**src/rtl/d_digit_recoder_if.sv**
```systemverilog
// Bus bundle for d_digit_recoder: job load/status and the digit stream handshake.
interface d_digit_recoder_if #(
   parameter int unsigned W = 64
);
   localparam int unsigned IW = $clog2(W);

   logic          start;
   logic [W-1:0]  x_in;
   logic [W-1:0]  y_in;
   logic          busy;
   logic          d_valid;
   logic          d_ready;
   logic [1:0]    d_x;
   logic [1:0]    d_y;
   logic [IW-1:0] d_idx;
   logic          d_last;
   logic [IW+1:0] nz_cnt;

   modport master (
      output start, x_in, y_in, d_ready,
      input  busy, d_valid, d_x, d_y, d_idx, d_last, nz_cnt
   );

   modport slave (
      input  start, x_in, y_in, d_ready,
      output busy, d_valid, d_x, d_y, d_idx, d_last, nz_cnt
   );
endinterface

```
**src/rtl/d_digit_recoder.sv**
```systemverilog
// Booth-recodes a complex operand (x + jy) into a stream of signed digit pairs, one per transfer.
// XFIRE_DIGIT_MSB_FIRST_EN selects MSB-first digit order; LSB-first when undefined.
module d_digit_recoder #(
   parameter int unsigned W = 64
) (
   input  logic               clk,
   input  logic               arst_n,
   d_digit_recoder_if.slave   bus
);
   localparam int unsigned IW = $clog2(W);

`ifdef XFIRE_DIGIT_MSB_FIRST_EN
   localparam logic [IW-1:0] FIRST_IDX = IW'(W - 1);
   localparam logic [IW-1:0] LAST_IDX  = '0;
`else
   localparam logic [IW-1:0] FIRST_IDX = '0;
   localparam logic [IW-1:0] LAST_IDX  = IW'(W - 1);
`endif

   typedef enum logic {IDLE, RUN} state_t;

   state_t        state_q, state_d;
   logic [W-1:0]  x_q, x_d, y_q, y_d;
   logic [IW-1:0] idx_q, idx_d, idx_step;
   logic [1:0]    dx_q, dx_d, dy_q, dy_d;
   logic          last_q, last_d, busy_q, busy_d, valid_q, valid_d;
   logic [IW+1:0] nz_q, nz_d;
   logic          xfer;

   // digit_i = b[i-1] - b[i] with b[-1]=0, encoded 00=0, 01=+1, 11=-1
   function automatic logic [1:0] booth(input logic [W-1:0] op, input logic [IW-1:0] i);
      logic [W:0] ext;
      logic [1:0] pair;
      ext  = {op, 1'b0};
      pair = 2'(ext >> i);
      return {pair[1] & ~pair[0], pair[1] ^ pair[0]};
   endfunction

`ifdef XFIRE_DIGIT_MSB_FIRST_EN
   assign idx_step = idx_q - IW'(1);
`else
   assign idx_step = idx_q + IW'(1);
`endif

   assign xfer = valid_q & bus.d_ready;

   always_comb begin
      state_d = state_q;
      x_d     = x_q;
      y_d     = y_q;
      idx_d   = idx_q;
      dx_d    = dx_q;
      dy_d    = dy_q;
      last_d  = last_q;
      busy_d  = busy_q;
      valid_d = valid_q;
      nz_d    = nz_q;
      case (state_q)
         IDLE: begin
            if (bus.start) begin
               state_d = RUN;
               x_d     = bus.x_in;
               y_d     = bus.y_in;
               idx_d   = FIRST_IDX;
               dx_d    = booth(bus.x_in, FIRST_IDX);
               dy_d    = booth(bus.y_in, FIRST_IDX);
               last_d  = (FIRST_IDX == LAST_IDX);
               busy_d  = 1'b1;
               valid_d = 1'b1;
               nz_d    = '0;
            end
         end
         RUN: begin
            if (xfer) begin
               if ((dx_q != 2'b00) || (dy_q != 2'b00)) nz_d = nz_q + (IW+2)'(1);
               if (last_q) begin
                  state_d = IDLE;
                  dx_d    = 2'b00;
                  dy_d    = 2'b00;
                  last_d  = 1'b0;
                  busy_d  = 1'b0;
                  valid_d = 1'b0;
               end else begin
                  // the final index is never stepped past, so no wrap for any W
                  idx_d  = idx_step;
                  dx_d   = booth(x_q, idx_step);
                  dy_d   = booth(y_q, idx_step);
                  last_d = (idx_step == LAST_IDX);
               end
            end
         end
         default: state_d = IDLE;
      endcase
   end

   always_ff @(posedge clk or negedge arst_n) begin
      if (!arst_n) begin
         state_q <= IDLE;
         x_q     <= '0;
         y_q     <= '0;
         idx_q   <= '0;
         dx_q    <= 2'b00;
         dy_q    <= 2'b00;
         last_q  <= 1'b0;
         busy_q  <= 1'b0;
         valid_q <= 1'b0;
         nz_q    <= '0;
      end else begin
         state_q <= state_d;
         x_q     <= x_d;
         y_q     <= y_d;
         idx_q   <= idx_d;
         dx_q    <= dx_d;
         dy_q    <= dy_d;
         last_q  <= last_d;
         busy_q  <= busy_d;
         valid_q <= valid_d;
         nz_q    <= nz_d;
      end
   end

   assign bus.busy    = busy_q;
   assign bus.d_valid = valid_q;
   assign bus.d_x     = dx_q;
   assign bus.d_y     = dy_q;
   assign bus.d_idx   = idx_q;
   assign bus.d_last  = last_q;
   assign bus.nz_cnt  = nz_q;
endmodule

```
**src/flat_wrapper.sv**
```systemverilog
// flat-port wrapper written by rule: the top's interface ports become plain ports
module d_digit_recoder_flat 
#(
   parameter int unsigned W = 64
)
  (clk, arst_n, bus_start, bus_x_in, bus_y_in, bus_d_ready, bus_busy, bus_d_valid, bus_d_x, bus_d_y, bus_d_idx, bus_d_last, bus_nz_cnt);
  d_digit_recoder_if #(.W(W)) bus_i ();
  input  logic clk;
  input  logic arst_n;
  input wire logic [$bits(bus_i.start)-1:0] bus_start;
  input wire logic [$bits(bus_i.x_in)-1:0] bus_x_in;
  input wire logic [$bits(bus_i.y_in)-1:0] bus_y_in;
  input wire logic [$bits(bus_i.d_ready)-1:0] bus_d_ready;
  output wire logic [$bits(bus_i.busy)-1:0] bus_busy;
  output wire logic [$bits(bus_i.d_valid)-1:0] bus_d_valid;
  output wire logic [$bits(bus_i.d_x)-1:0] bus_d_x;
  output wire logic [$bits(bus_i.d_y)-1:0] bus_d_y;
  output wire logic [$bits(bus_i.d_idx)-1:0] bus_d_idx;
  output wire logic [$bits(bus_i.d_last)-1:0] bus_d_last;
  output wire logic [$bits(bus_i.nz_cnt)-1:0] bus_nz_cnt;
  assign bus_i.start = bus_start;
  assign bus_i.x_in = bus_x_in;
  assign bus_i.y_in = bus_y_in;
  assign bus_i.d_ready = bus_d_ready;
  assign bus_busy = bus_i.busy;
  assign bus_d_valid = bus_i.d_valid;
  assign bus_d_x = bus_i.d_x;
  assign bus_d_y = bus_i.d_y;
  assign bus_d_idx = bus_i.d_idx;
  assign bus_d_last = bus_i.d_last;
  assign bus_nz_cnt = bus_i.nz_cnt;
  d_digit_recoder #(.W(W)) u_core (.clk(clk), .arst_n(arst_n), .bus(bus_i));
endmodule
```
**config.mk**
```make
export PLATFORM = ihp-sg13g2
export DESIGN_NAME = d_digit_recoder_flat
export DESIGN_NICKNAME = d
export VERILOG_FILES = /design/src/rtl/d_digit_recoder_if.sv /design/src/rtl/d_digit_recoder.sv /design/src/flat_wrapper.sv
export SDC_FILE = /design/constraint.sdc
export NUM_CORES = 1
export LEC_CHECK = 0
export BUFFER_PORTS_ARGS = -buffer_cell sg13g2_buf_2
export CAP_MARGIN = 30
export CORE_MARGIN = 20
export CORE_UTILIZATION = 50
export CTS_CLUSTER_SIZE = 6
export DETAILED_ROUTE_END_ITERATION = 10
export PLACE_DENSITY = 0.73
export SLEW_MARGIN = 20
export SYNTH_ARGS = -nofsm -noshare
export SYNTH_HDL_FRONTEND = slang
export SYNTH_SLANG_ARGS = --single-unit
```
**constraint.sdc**
```tcl
create_clock -name clk -period 1.9 [get_ports clk]
set_input_delay 0.475 -clock clk [delete_from_list [all_inputs] [get_ports clk]]
set_output_delay 0.475 -clock clk [all_outputs]
set_load 0.01 [all_outputs]
```
# After elaboration in Yosys (flattened, before gate mapping)
# Cells that the tools add are included.
# classes
n_addsub,2
n_eq_ne,6
shifts,2
mux,28
bitwise,8
n_reduce_logical,8
# op_table
cell,n
right shift 65 x 6 -> 2 bit,2
two-way mux 8 bit,3
two-way mux 6 bit,3
one-hot mux 8 bit (2 select lines),1
two-way mux 2 bit,6
one-hot mux 6 bit (2 select lines),1
"inequality test 2 bit, second input constant",5
two-way mux 1 bit,9
AND reduction 3 bit,3
"adder 8 x 1 -> 8 bit, second input constant",1
one-hot mux 2 bit (2 select lines),2
"adder 6 x 1 -> 6 bit, second input constant",1
"equality test 6 bit, second input constant",1
one-hot mux 1 bit (2 select lines),3
AND reduction 2 bit,2
nonzero test 2 bit,2
AND 1 bit,3
inverter 1 bit,3
XOR 1 bit,2
logical OR 1 bit,1
# totals
register_bits,149
out_inout_bits,21

# Logic depth before layout (Yosys ltp)
# Gate-level depths: netlist of run 1.
# depth
depth_word,7
depth_mapped,11

# Worst setup path after synthesis of run 1
# No wires, ideal clock.
# synth_path
path_type,reg2reg
startpoint,register u_core.idx_q[0] (netlist: u_core.bus.d_idx[0])
endpoint,register u_core.dx_q[0] (netlist: u_core.bus.d_x[0])
setup_ps,128
arrival_time_ps,1394
required_ps,1772
slack_ps,378
path_stages_with_launch,9
cell_sequence,dfrbpq_1 buf_16 buf_2 mux4_1 mux2_1 mux4_1 mux2_1 xnor2_1 o21ai_1
# synth_between
elab_chain_cells,6
# synth_rtl
element,line,rtl
start: declaration,d_digit_recoder.sv:24,"logic [IW-1:0] idx_q, idx_d, idx_step;"
start signal: assignment,d_digit_recoder.sv:112,idx_q <= idx_d;
adder 6 x 1 -> 6 bit,d_digit_recoder.sv:42,assign idx_step = idx_q + IW'(1);
right shift 65 x 6 -> 2 bit,d_digit_recoder.sv:35,pair = 2'(ext >> i);
XOR 1 bit,d_digit_recoder.sv:36,"return {pair[1] & ~pair[0], pair[1] ^ pair[0]};"
two-way mux 2 bit,d_digit_recoder.sv:76,if (last_q) begin
two-way mux 2 bit,d_digit_recoder.sv:74,if (xfer) begin
one-hot mux 2 bit (2 select lines),d_digit_recoder.sv:58,case (state_q)
end signal: assignment,d_digit_recoder.sv:102,dx_q <= 2'b00;
end signal: assignment,d_digit_recoder.sv:113,dx_q <= dx_d;
end: declaration,d_digit_recoder.sv:25,"logic [1:0] dx_q, dx_d, dy_q, dy_d;"
# Every way passes these cells. The select of a mux whose other input is x is not followed.
# A chain may end at the register's enable or synchronous reset.

# Worst setup path after layout of run 1
# layout_path
startpoint,register u_core.idx_q[1] (netlist: u_core.bus.d_idx[1])
endpoint,output bus_d_idx[1]
# layout_lines
element,line,rtl
end: declaration,flat_wrapper.sv:18,output wire logic [$bits(bus_i.d_idx)-1:0] bus_d_idx;
# No word-level cell between the ends.

==> results of run 1 <==
flip-flops by register name, indices dropped and copies added (netlist names):
name               flops
u_core.x_q            64
u_core.y_q            64
u_core.bus.nz_cnt      8
u_core.bus.d_idx       6
u_core.bus.d_x         2
u_core.bus.d_y         2
u_core.bus.busy        1
u_core.bus.d_last      1
u_core.state_q         1
per-layer routing:
metal	share of wire [%]	GRT usage, %	vias up
Metal1	-	-	3039
Metal2	53	23.5	2793
Metal3	45	14.8	108
Metal4	1.9	0	0
Metal5	0	0	-
power by group through the flow:
stage	sequential [mW]	clock [mW]	combinational (mW)
4_1_cts	4.81	3.69	3.87
2_1_floorplan	4.78	0	3.17
5_1_grt	4.84	3.84	4.19
3_3_place_gp	4.82	0	3.77
6_report	4.81	3.66	3.95
3_5_place_dp	4.84	0	3.84
area by class of cell:
type | count | area (µm²)
Fill cell | 1343 | 10400
Sequential cell | 149 | 7300
Multi-Input combinational cell | 403 | 6810
Timing Repair Buffer | 267 | 2410
Clock buffer | 49 | 1500
Inverter | 16 | 88.9
Clock inverter | 11 | 59.9
worst max-delay path, delay by kind of cell, from the launching register on:
kind | cells | cell delay, ns
buffers and inverters | 4 | 0.68
DFF | 1 | 0.23
cells by family after synthesis:
logic type / count (synthesis)
AO/OA/AOI/OAI: 74
XOR/XNOR: 8
buffers and inverters: 69
flip-flops: 149
multiplexers: 215
AND/OR/NAND/NOR: 106
worst paths after layout:
path	from	end	slack, ns	depth (start not counted)
max reg2reg	u_core.bus.d_idx[1]	u_core.bus.d_x[0]	0.15	11
min in group asynchronous	arst_n	u_core.y_q[11]	0.52	2
max	u_core.bus.d_idx[1]	bus_d_idx[1]	0.14	4
min reg2reg	u_core.state_q	u_core.bus.busy	0.29	1
min	bus_x_in[28]	u_core.x_q[28]	0.27	3
max in group asynchronous	arst_n	u_core.bus.nz_cnt[5]	0.98	3
Yosys cell counts:
master    instances
mux2_1          159
or2_1            11
nand4_1           2
xnor2_1           6
buf_1            23
nand3_1          15
a21o_1            8
a21oi_2           1
nand2b_1         10
nor4_1            4
a221oi_1          2
inv_2             1
and3_1            2
nor2_1           17
nand2_1          18
buf_8            11
a21oi_1          12
o21ai_1          38
inv_1            15
nand3b_1          3
mux4_1           56
buf_4             6
buf_16            1
and2_1            6
nor3_1            6
a22oi_1          13
buf_2            12
xor2_1            2
or3_1             3
dfrbpq_1        149
nor2b_1           9
stage by stage:
| step | std cells | power (mW) | utilization, % | hold WS (ns) | setup slack, ns |
|---|---|---|---|---|---|
| floorplan | 621 | 7.96 | - | 0.289 | 0.378 |
| global placement | 830 | 8.59 | 57.9 | 0.274 | 0.196 |
| detailed placement | 830 | 8.68 | 57.9 | 0.276 | 0.147 |
| CTS | 890 | 12.4 | 63.4 | 0.252 | 0.113 |
| global route | 895 | 12.9 | 63.6 | 0.255 | 0.0254 |
| finish | 895 | 12.4 | 63.6 | 0.272 | 0.139 |
cells in the final DEF (no fill, tap or decap), drive strengths merged, types with 3 or more instances in the layout:
cell type  instances
a21o               8
a21oi             13
a22oi             13
and2               6
buf              316
dfrbpq           149
inv               27
mux2             159
mux4              56
nand2             18
nand2b            10
nand3             15
nand3b             3
nor2              17
nor2b              9
nor3               6
nor4               4
o21ai             38
or2               11
or3                3
xnor2              6
timing repair:
action	CTS	global route
gates resized for setup	0	1
endpoints found under the hold margin	0	0
setup buffers	0	5
setup endpoints to repair	0	4
==> reports/metrics.yaml, run 1 <==
outcome: "finished, violations left"
violations: "max-fanout violations"
max_stage_delay_ns: 0.23
ys_types: 31
seqPwrFrac_pct: 38.8
nWellTaps: 0
yosysSeqAreaShare_pct: 49.1
path_max_fanout: 8
cts_tree: "done"
synth_top_area_share_pct: 49.1
syn_inst: 621
wl_metal2_mm: 16.6
syn_avg_cell_area_um2: 23.9
critPathLaunchType: "flip-flop"
switchingPower_mw: 2.96
core_area_um2: 28600
antenna_found_initial: 0
p_int_mw: 9.45
rsz0062_at_grt: "false"
slowest_stage: "dfrbpq_1"
drt_first_pass_iters: 4
synth_compound_area_share_pct: 4.98
yosys.area_share.simple_pct: 6.31
synth_warnings: 1
ys_ff_latch: 149
synthTopCellsByArea: "dfrbpq_1 49%, mux2_1 19%, mux4_1 14%"
fin_tns_setup_ns: 0
syn_area_um2: 14900
required_ns: 1.42
fp.dieH_um: 212
area_growth_pct: 22.3
clock_latency_ns: 0.38
hold_buffers: 0
clockRootBuffer: "buf_8"
start_util_pct: 52.0
p_per_area_nw_per_um2: 683
muxShareOfSynthArea_pct: 33.8
clock_skew_ns: 0.00534
cellLeakagePower_nw: 797
wl_mm: 31.3
endpoint_kind: "primary output"
peakVddDrop_mv: 9.71
drc: 0
drive_gt1_share_pct: 26.8
relSlewSlack_pct: 82.3
finalCritPeriodShare_pct: 92.7
place_congestion: 0.573
crit_arrival_ns: 1.29
chipWidth_um: 212
first_global_vias: 6429
metal4_length_um: 588
holdCritPathClass: "input pin to flip-flop"
cts_made_buffers: 49
ios: 153
wl_metal3_mm: 14.1
clock_sinks: 149
nets: 1018
n_antenna_cell: 0
drtIter0Drc: 354
overflow: 0
viasPerCell: 6.64
ant_nets: 0
finalSetupViolCount: 0
track_usage_pct: 9.35
fin_area_um2: 18200
slew_violations: 0
p_comb_share_pct: 31.8
syn_nets: 753
hold_violations: 0
synthXorXnorAreaFrac_pct: 0.781
grt_pass1_wl_mm: 47.5
path_clk_slew_ns: 0.03
worstMarginPinSlew_ns: 0.444
path_class: "flip-flop to primary output"
yosysTopAreaCell: "dfrbpq_1"
num_rows: 44
port_buffers: 152
maxCapViolations: 0
switching_share_pct: 23.9
grt_max_degree: 17
cts.path.max_buffers: 3
vias: 5940
place_area_um2: 16600
max_freq_mhz: 568
hpwlAfterDp_mm: 24.7
die-area_um2: 45100
worstPathCellList: "buf_1 > buf_2 > buf_1 > buf_2"
p_clk_share_pct: 29.4
routedWlPerCell_um: 35.0
htreeDepth: 5
period_minus_slack_ns: 1.76
synth_comb_area_leader: "multiplexers"
drv_fanout: 1
Power figures use the tool's default switching activity.
==> run 2: changes to the inputs <==
- PLACE_DENSITY: 0.73 -> 0.76
- REMOVE_ABC_BUFFERS: not set -> 1
==> run 2 against run 1 <==
Effect of this change: the run still ends with max-fanout violations unresolved; first-iteration DRC count down 25%; sequential share of layout area up 0.23 points; via count up 0.62%; flip-flop and latch count unchanged; clock skew down 0.0018 ns; design area down 0.57%; critical path depth up 5; non-clock buffer count down 2; routed wire length up 1.2%.
==> reports/metrics.yaml, run 2 (synthesis results as in run 1) <==
seqPwrFrac_pct: 39.2  # +0.4 points
final_cell_mix: "174 x buf_2, 159 x mux2_1, 149 x dfrbpq_1, 85 x buf_1, 56 x mux4_1"
outcome: "finished, violations left"
drc: 0  # unchanged
dp.cells: 833  # +0.36%
grt_pass1_wl_mm: 47.7  # +0.39%
peakVddDrop_mv: 10.0  # +3.1%
worstMarginPinSlew_ns: 0.274  # -0.170 ns
crit_start: "u_core.bus.d_idx[1]"
required_ns: 2.14  # +0.72 ns
clock_sinks: 149  # unchanged
drv_fanout: 1  # unchanged
final_cell_count_no_fill: 893  # -0.22%
maxCapViolations: 0  # unchanged
overflow: 0  # unchanged
die-area_um2: 45100  # unchanged
max_stage_delay_ns: 0.28  # +0.05 ns
cp.depth: 9  # +5
final_util_pct: 63.2  # -0.36 points
vias: 5977  # +0.62%
path_clk_slew_ns: 0.03  # about the same
reg2reg_slack_ns: 0.10  # -0.05 ns
seqCellArea_um2: 7300  # unchanged
nWellTaps: 0  # unchanged
path_class: "flip-flop to flip-flop"
layout_commonest_cell: "buf_2"
wl_metal3_mm: 14.4  # +2.2%
endpoint_kind: "flip-flop"
fp.dieH_um: 212  # unchanged
n_antenna_cell: 0  # unchanged
nets: 1016  # -0.20%
p_clk_share_pct: 29.5  # about the same
cts_resized: 0  # unchanged
drtIter0Drc: 266  # -25%
slew_violations: 0  # unchanged
rr_worst_depth: 9  # -2
cts_setup_buffers: 0  # unchanged
chipWidth_um: 212  # unchanged
worstPathCellList: "buf_1 > buf_1 > mux2_1 > mux4_1 > a22oi_1 > or2_1 > nand4_1 > xor2_1 > o21ai_1"
htreeDepth: 5  # unchanged
finalSetupViolCount: 0  # unchanged
r2r_end: "u_core.bus.d_y[0]"
rsz0062_at_grt: "false"
track_usage_pct: 9.34  # -0.013 points
slowest_stage: "dfrbpq_1"
switchingPower_mw: 2.92  # -1.3%
routedWlPerCell_um: 35.5  # +1.4%
cellLeakagePower_nw: 807  # +1.2%
critPathBufInv: 2  # -2
whs_ns: 0.271  # -0.000878 ns
worstReg2RegStart: "u_core.bus.d_idx[1]"
period_minus_slack_ns: 1.80  # +0.0348 ns
violations: "max-fanout violations"
start_util_pct: 52.0  # unchanged
antenna_found_initial: 0  # unchanged
core_area_um2: 28600  # unchanged
hold_buffers: 0  # unchanged
cts_made_buffers: 49  # unchanged
p_int_mw: 9.36  # -0.94%
cts.path.max_buffers: 3  # unchanged
ant_nets: 0  # unchanged
endpoint: "u_core.bus.d_y[0]"
clockRootBuffer: "buf_8"
critPathLaunchType: "flip-flop"
metal4_length_um: 567  # -3.6%
crit_arrival_ns: 2.04  # +0.75 ns
drive_gt1_share_pct: 25.9  # -0.95 points
multi_input_area_um2: 6810  # unchanged
grt_max_degree: 17  # unchanged
place_congestion: 0.549  # -4.1%
cts_tree: "done"
path_max_fanout: 8  # unchanged
clock_latency_ns: 0.37  # about the same
wl_metal2_mm: 16.7  # +0.43%
cp_common_cell: "buf_1"
power.total_mw: 12.3  # -1.0%
max_freq_mhz: 557  # -1.9%
finalCritPeriodShare_pct: 94.5  # +1.8 points
first_global_vias: 6486  # +0.89%
port_buffers: 152  # unchanged
area_growth_pct: 21.6
viasPerCell: 6.69  # +0.85%
clock_skew_ns: 0.00359  # -0.00175 ns
fin_tns_setup_ns: 0  # unchanged
hold_violations: 0  # unchanged
relSlewSlack_pct: 89.1  # +6.8 points
drt_first_pass_iters: 4  # unchanged
p_per_area_nw_per_um2: 680  # -0.46%
p_comb_share_pct: 31.3  # -0.5 points
crit_family: "multiplexers"
wl_mm: 31.7  # +1.2%
switching_share_pct: 23.8  # -0.066 points
num_rows: 44  # unchanged
hpwlAfterDp_mm: 24.9  # +0.98%
fillers: 1315  # -2.1%
ios: 153  # unchanged
holdCritPathClass: "input pin to flip-flop"
[run 2: tightest hold or removal path, delay by kind of cell]
family                 cells  cell delay (ns)
AO/OA/AOI/OAI              1             0.04
buffers and inverters      1             0.06
AND/OR/NAND/NOR            1             0.04
[run 2: metrics by stage]
| stage | instance area (µm²) | setup WS, ns |
|---|---|---|
| 2_1_floorplan | 14200 | -3.23 |
| 3_3_place_gp | 16500 | 0.218 |
| 3_5_place_dp | 16500 | 0.153 |
| 4_1_cts | 18100 | 0.131 |
| 5_1_grt | 18100 | 0.0240 |
| 6_report | 18100 | 0.104 |
[run 2: worst min-delay path by stage]
stage / start / end / depth (start not counted)
after floorplan: u_core.x_q[12] / u_core.x_q[12] / 2
after global placement: u_core.bus.nz_cnt[7] / u_core.bus.nz_cnt[7] / 2
after detailed placement: u_core.bus.nz_cnt[7] / u_core.bus.nz_cnt[7] / 2
after CTS: bus_x_in[30] / u_core.x_q[30] / 3
after global routing: bus_x_in[30] / u_core.x_q[30] / 3
final: bus_x_in[30] / u_core.x_q[30] / 3
[run 2: final cells by class]
class,instances,share of cell area (%)
Clock inverter,11,0.331
Multi-Input combinational cell,403,37.7
Sequential cell,149,40.4
Clock buffer,49,8.32
Inverter,16,0.492
Timing Repair Buffer,265,12.8
[run 2: metal layers]
metal   part of all wire (%)  global-route usage (%)
Metal5                 0.038                       0
Metal4                   1.8                  0.0394
Metal3                    46                    15.1
Metal2                    53                    23.0
[run 2: power by group through the flow]
stage	logic (mW)	registers, mW	clock network, mW
after floorplan	2.87	5.16	0
after global routing	4.08	4.85	3.80
after CTS	3.83	4.82	3.65
after global placement	3.75	4.83	0
final	3.85	4.82	3.62
after detailed placement	3.80	4.85	0
==> run 3: changes to the inputs <==
- MAX_ROUTING_LAYER: not set -> Metal4
==> run 3 against run 2 <==
Effect of this change: the flow still finishes with violations (max-fanout violations); register-to-register slack hardly changed; first-iteration DRC count grew 11%; fmax is 0.19% higher; power hardly changed; worst hold slack got worse by 0.0048 ns; clock power barely moved; sequential power about the same; core utilization unchanged.
==> reports/metrics.yaml, run 3 (synthesis results as in run 1) <==
nWellTaps: 0  # unchanged
seqPwrFrac_pct: 39.2  # about the same
track_usage_pct: 13.0  # +3.6 points
clock_latency_ns: 0.37  # about the same
start_util_pct: 52.0  # unchanged
fin_tns_setup_ns: 0  # unchanged
endpoint_kind: "flip-flop"
metal4_length_um: 701  # +24%
path_max_fanout: 8  # unchanged
wl_metal2_mm: 16.5  # -0.93%
chipWidth_um: 212  # unchanged
relSlewSlack_pct: 89.8  # +0.71 points
path_class: "flip-flop to flip-flop"
max_freq_mhz: 558  # +0.19%
fillers: 1315  # unchanged
place_congestion: 0.687  # +25%
cts_setup_buffers: 0  # unchanged
setup_slack_ns: 0.107  # +0.00336 ns
switching_share_pct: 23.8  # about the same
n_antenna_cell: 0  # unchanged
finalSetupViolCount: 0  # unchanged
hpwlAfterDp_mm: 24.9  # unchanged
p_clk_share_pct: 29.5  # about the same
layout_commonest_cell: "buf_2"
port_buffers: 152  # unchanged
ant_nets: 0  # unchanged
area_growth_pct: 21.6  # unchanged
drc: 0  # unchanged
required_ns: 2.14  # about the same
slew_violations: 0  # unchanged
fin_area_um2: 18100  # unchanged
cellLeakagePower_nw: 807  # unchanged
rsz0062_at_grt: "false"
htreeDepth: 5  # unchanged
first_global_vias: 6518  # +0.49%
violations: "max-fanout violations"
critPathLaunchType: "flip-flop"
overflow: 0  # unchanged
drive_gt1_share_pct: 25.9  # unchanged
clock_skew_ns: 0.00529  # +0.00170 ns
switchingPower_mw: 2.92  # about the same
drv_fanout: 1  # unchanged
p_int_mw: 9.36  # about the same
clock_sinks: 149  # unchanged
vias: 5959  # -0.30%
pre_cts_ws_ns: 0.153  # unchanged
cts_tree: "done"
routedWlPerCell_um: 35.6  # about the same
antenna_found_initial: 0  # unchanged
outcome: "finished, violations left"
p_comb_share_pct: 31.3  # about the same
ios: 153  # unchanged
cts_made_buffers: 49  # unchanged
hold_buffers: 0  # unchanged
fp.dieH_um: 212  # unchanged
p_per_area_nw_per_um2: 680  # about the same
cts_resized: 0  # unchanged
num_rows: 44  # unchanged
viasPerCell: 6.67  # -0.30%
peakVddDrop_mv: 10.1  # +0.82%
grt_pass1_wl_mm: 47.8  # +0.18%
die-area_um2: 45100  # unchanged
path_clk_slew_ns: 0.03  # about the same
drt_first_pass_iters: 5  # +1
hold_violations: 0  # unchanged
nets: 1016  # unchanged
final_cell_mix: "174 x buf_2, 159 x mux2_1, 149 x dfrbpq_1, 85 x buf_1, 56 x mux4_1"
cts.path.max_buffers: 3  # unchanged
wl_metal3_mm: 14.5  # +0.41%
finalCritPeriodShare_pct: 94.4  # -0.18 points
crit_arrival_ns: 2.04  # about the same
worstMarginPinSlew_ns: 0.257  # -0.0179 ns
clockRootBuffer: "buf_8"
maxCapViolations: 0  # unchanged
place_area_um2: 16500  # unchanged
holdCritPathClass: "input pin to flip-flop"
period_minus_slack_ns: 1.79  # -0.00336 ns
core_area_um2: 28600  # unchanged
drtIter0Drc: 295  # +11%
wl_mm: 31.7  # about the same
grt_max_degree: 17  # unchanged
==> run 3: cell type report <==
type | instances | area, µm² | area share (%)
Multi-Input combinational cell | 403 | 6810 | 37.7
Clock buffer | 49 | 1500 | 8.32
Timing Repair Buffer | 265 | 2310 | 12.8
Inverter | 16 | 88.9 | 0.492
Sequential cell | 149 | 7300 | 40.4
Clock inverter | 11 | 59.9 | 0.331
==> run 3: final timing paths <==
| path | slack [ns] | startpoint | endpoint | cells after the start |
|---|---|---|---|---|
| min reg2reg | 0.32 | u_core.bus.nz_cnt[7] | u_core.bus.nz_cnt[7] | 2 |
| max reg2reg | 0.11 | u_core.bus.d_idx[1] | u_core.bus.d_y[0] | 9 |
| max in group asynchronous | 0.97 | arst_n | u_core.x_q[31] | 4 |
| min in group asynchronous | 0.49 | arst_n | u_core.y_q[7] | 2 |
| max | 0.11 | u_core.bus.d_idx[1] | u_core.bus.d_y[0] | 9 |
| min | 0.27 | bus_x_in[30] | u_core.x_q[30] | 3 |
==> run 3: critical path: stages (launching register included) <==
cell	delay (ns)
dfrbpq_1	0.28
buf_1	0.18
buf_1	0.20
mux2_1	0.22
mux4_1	0.20
a22oi_1	0.10
or2_1	0.11
nand4_1	0.15
xor2_1	0.14
o21ai_1	0.09
==> run 3: power by group through the flow <==
stage               Sequential [mW]  Clock [mW]  Combinational [mW]
finish                         4.82        3.63                3.84
detailed placement             4.85           0                3.80
global placement               4.83           0                3.75
floorplan                      5.16           0                2.87
CTS                            4.82        3.65                3.83
global route                   4.85        3.80                4.08
==> run 3: metal layers <==
| metal | share of wire (%) | track usage (%) |
|---|---|---|
| Metal5 | 0 | - |
| Metal4 | 2.2 | 0.0394 |
| Metal3 | 46 | 15.1 |
| Metal2 | 52 | 23.1 |
==> run 3: metrics by stage <==
step           cells  total power, mW  hold WS [ns]  util (%)
2_1_floorplan    568             8.04         0.289         -
3_3_place_gp     833             8.57         0.285      57.8
5_1_grt          893             12.7         0.247      63.2
3_5_place_dp     833             8.65         0.308      57.8
4_1_cts          893             12.3         0.243      63.2
6_report         893             12.3         0.267      63.2
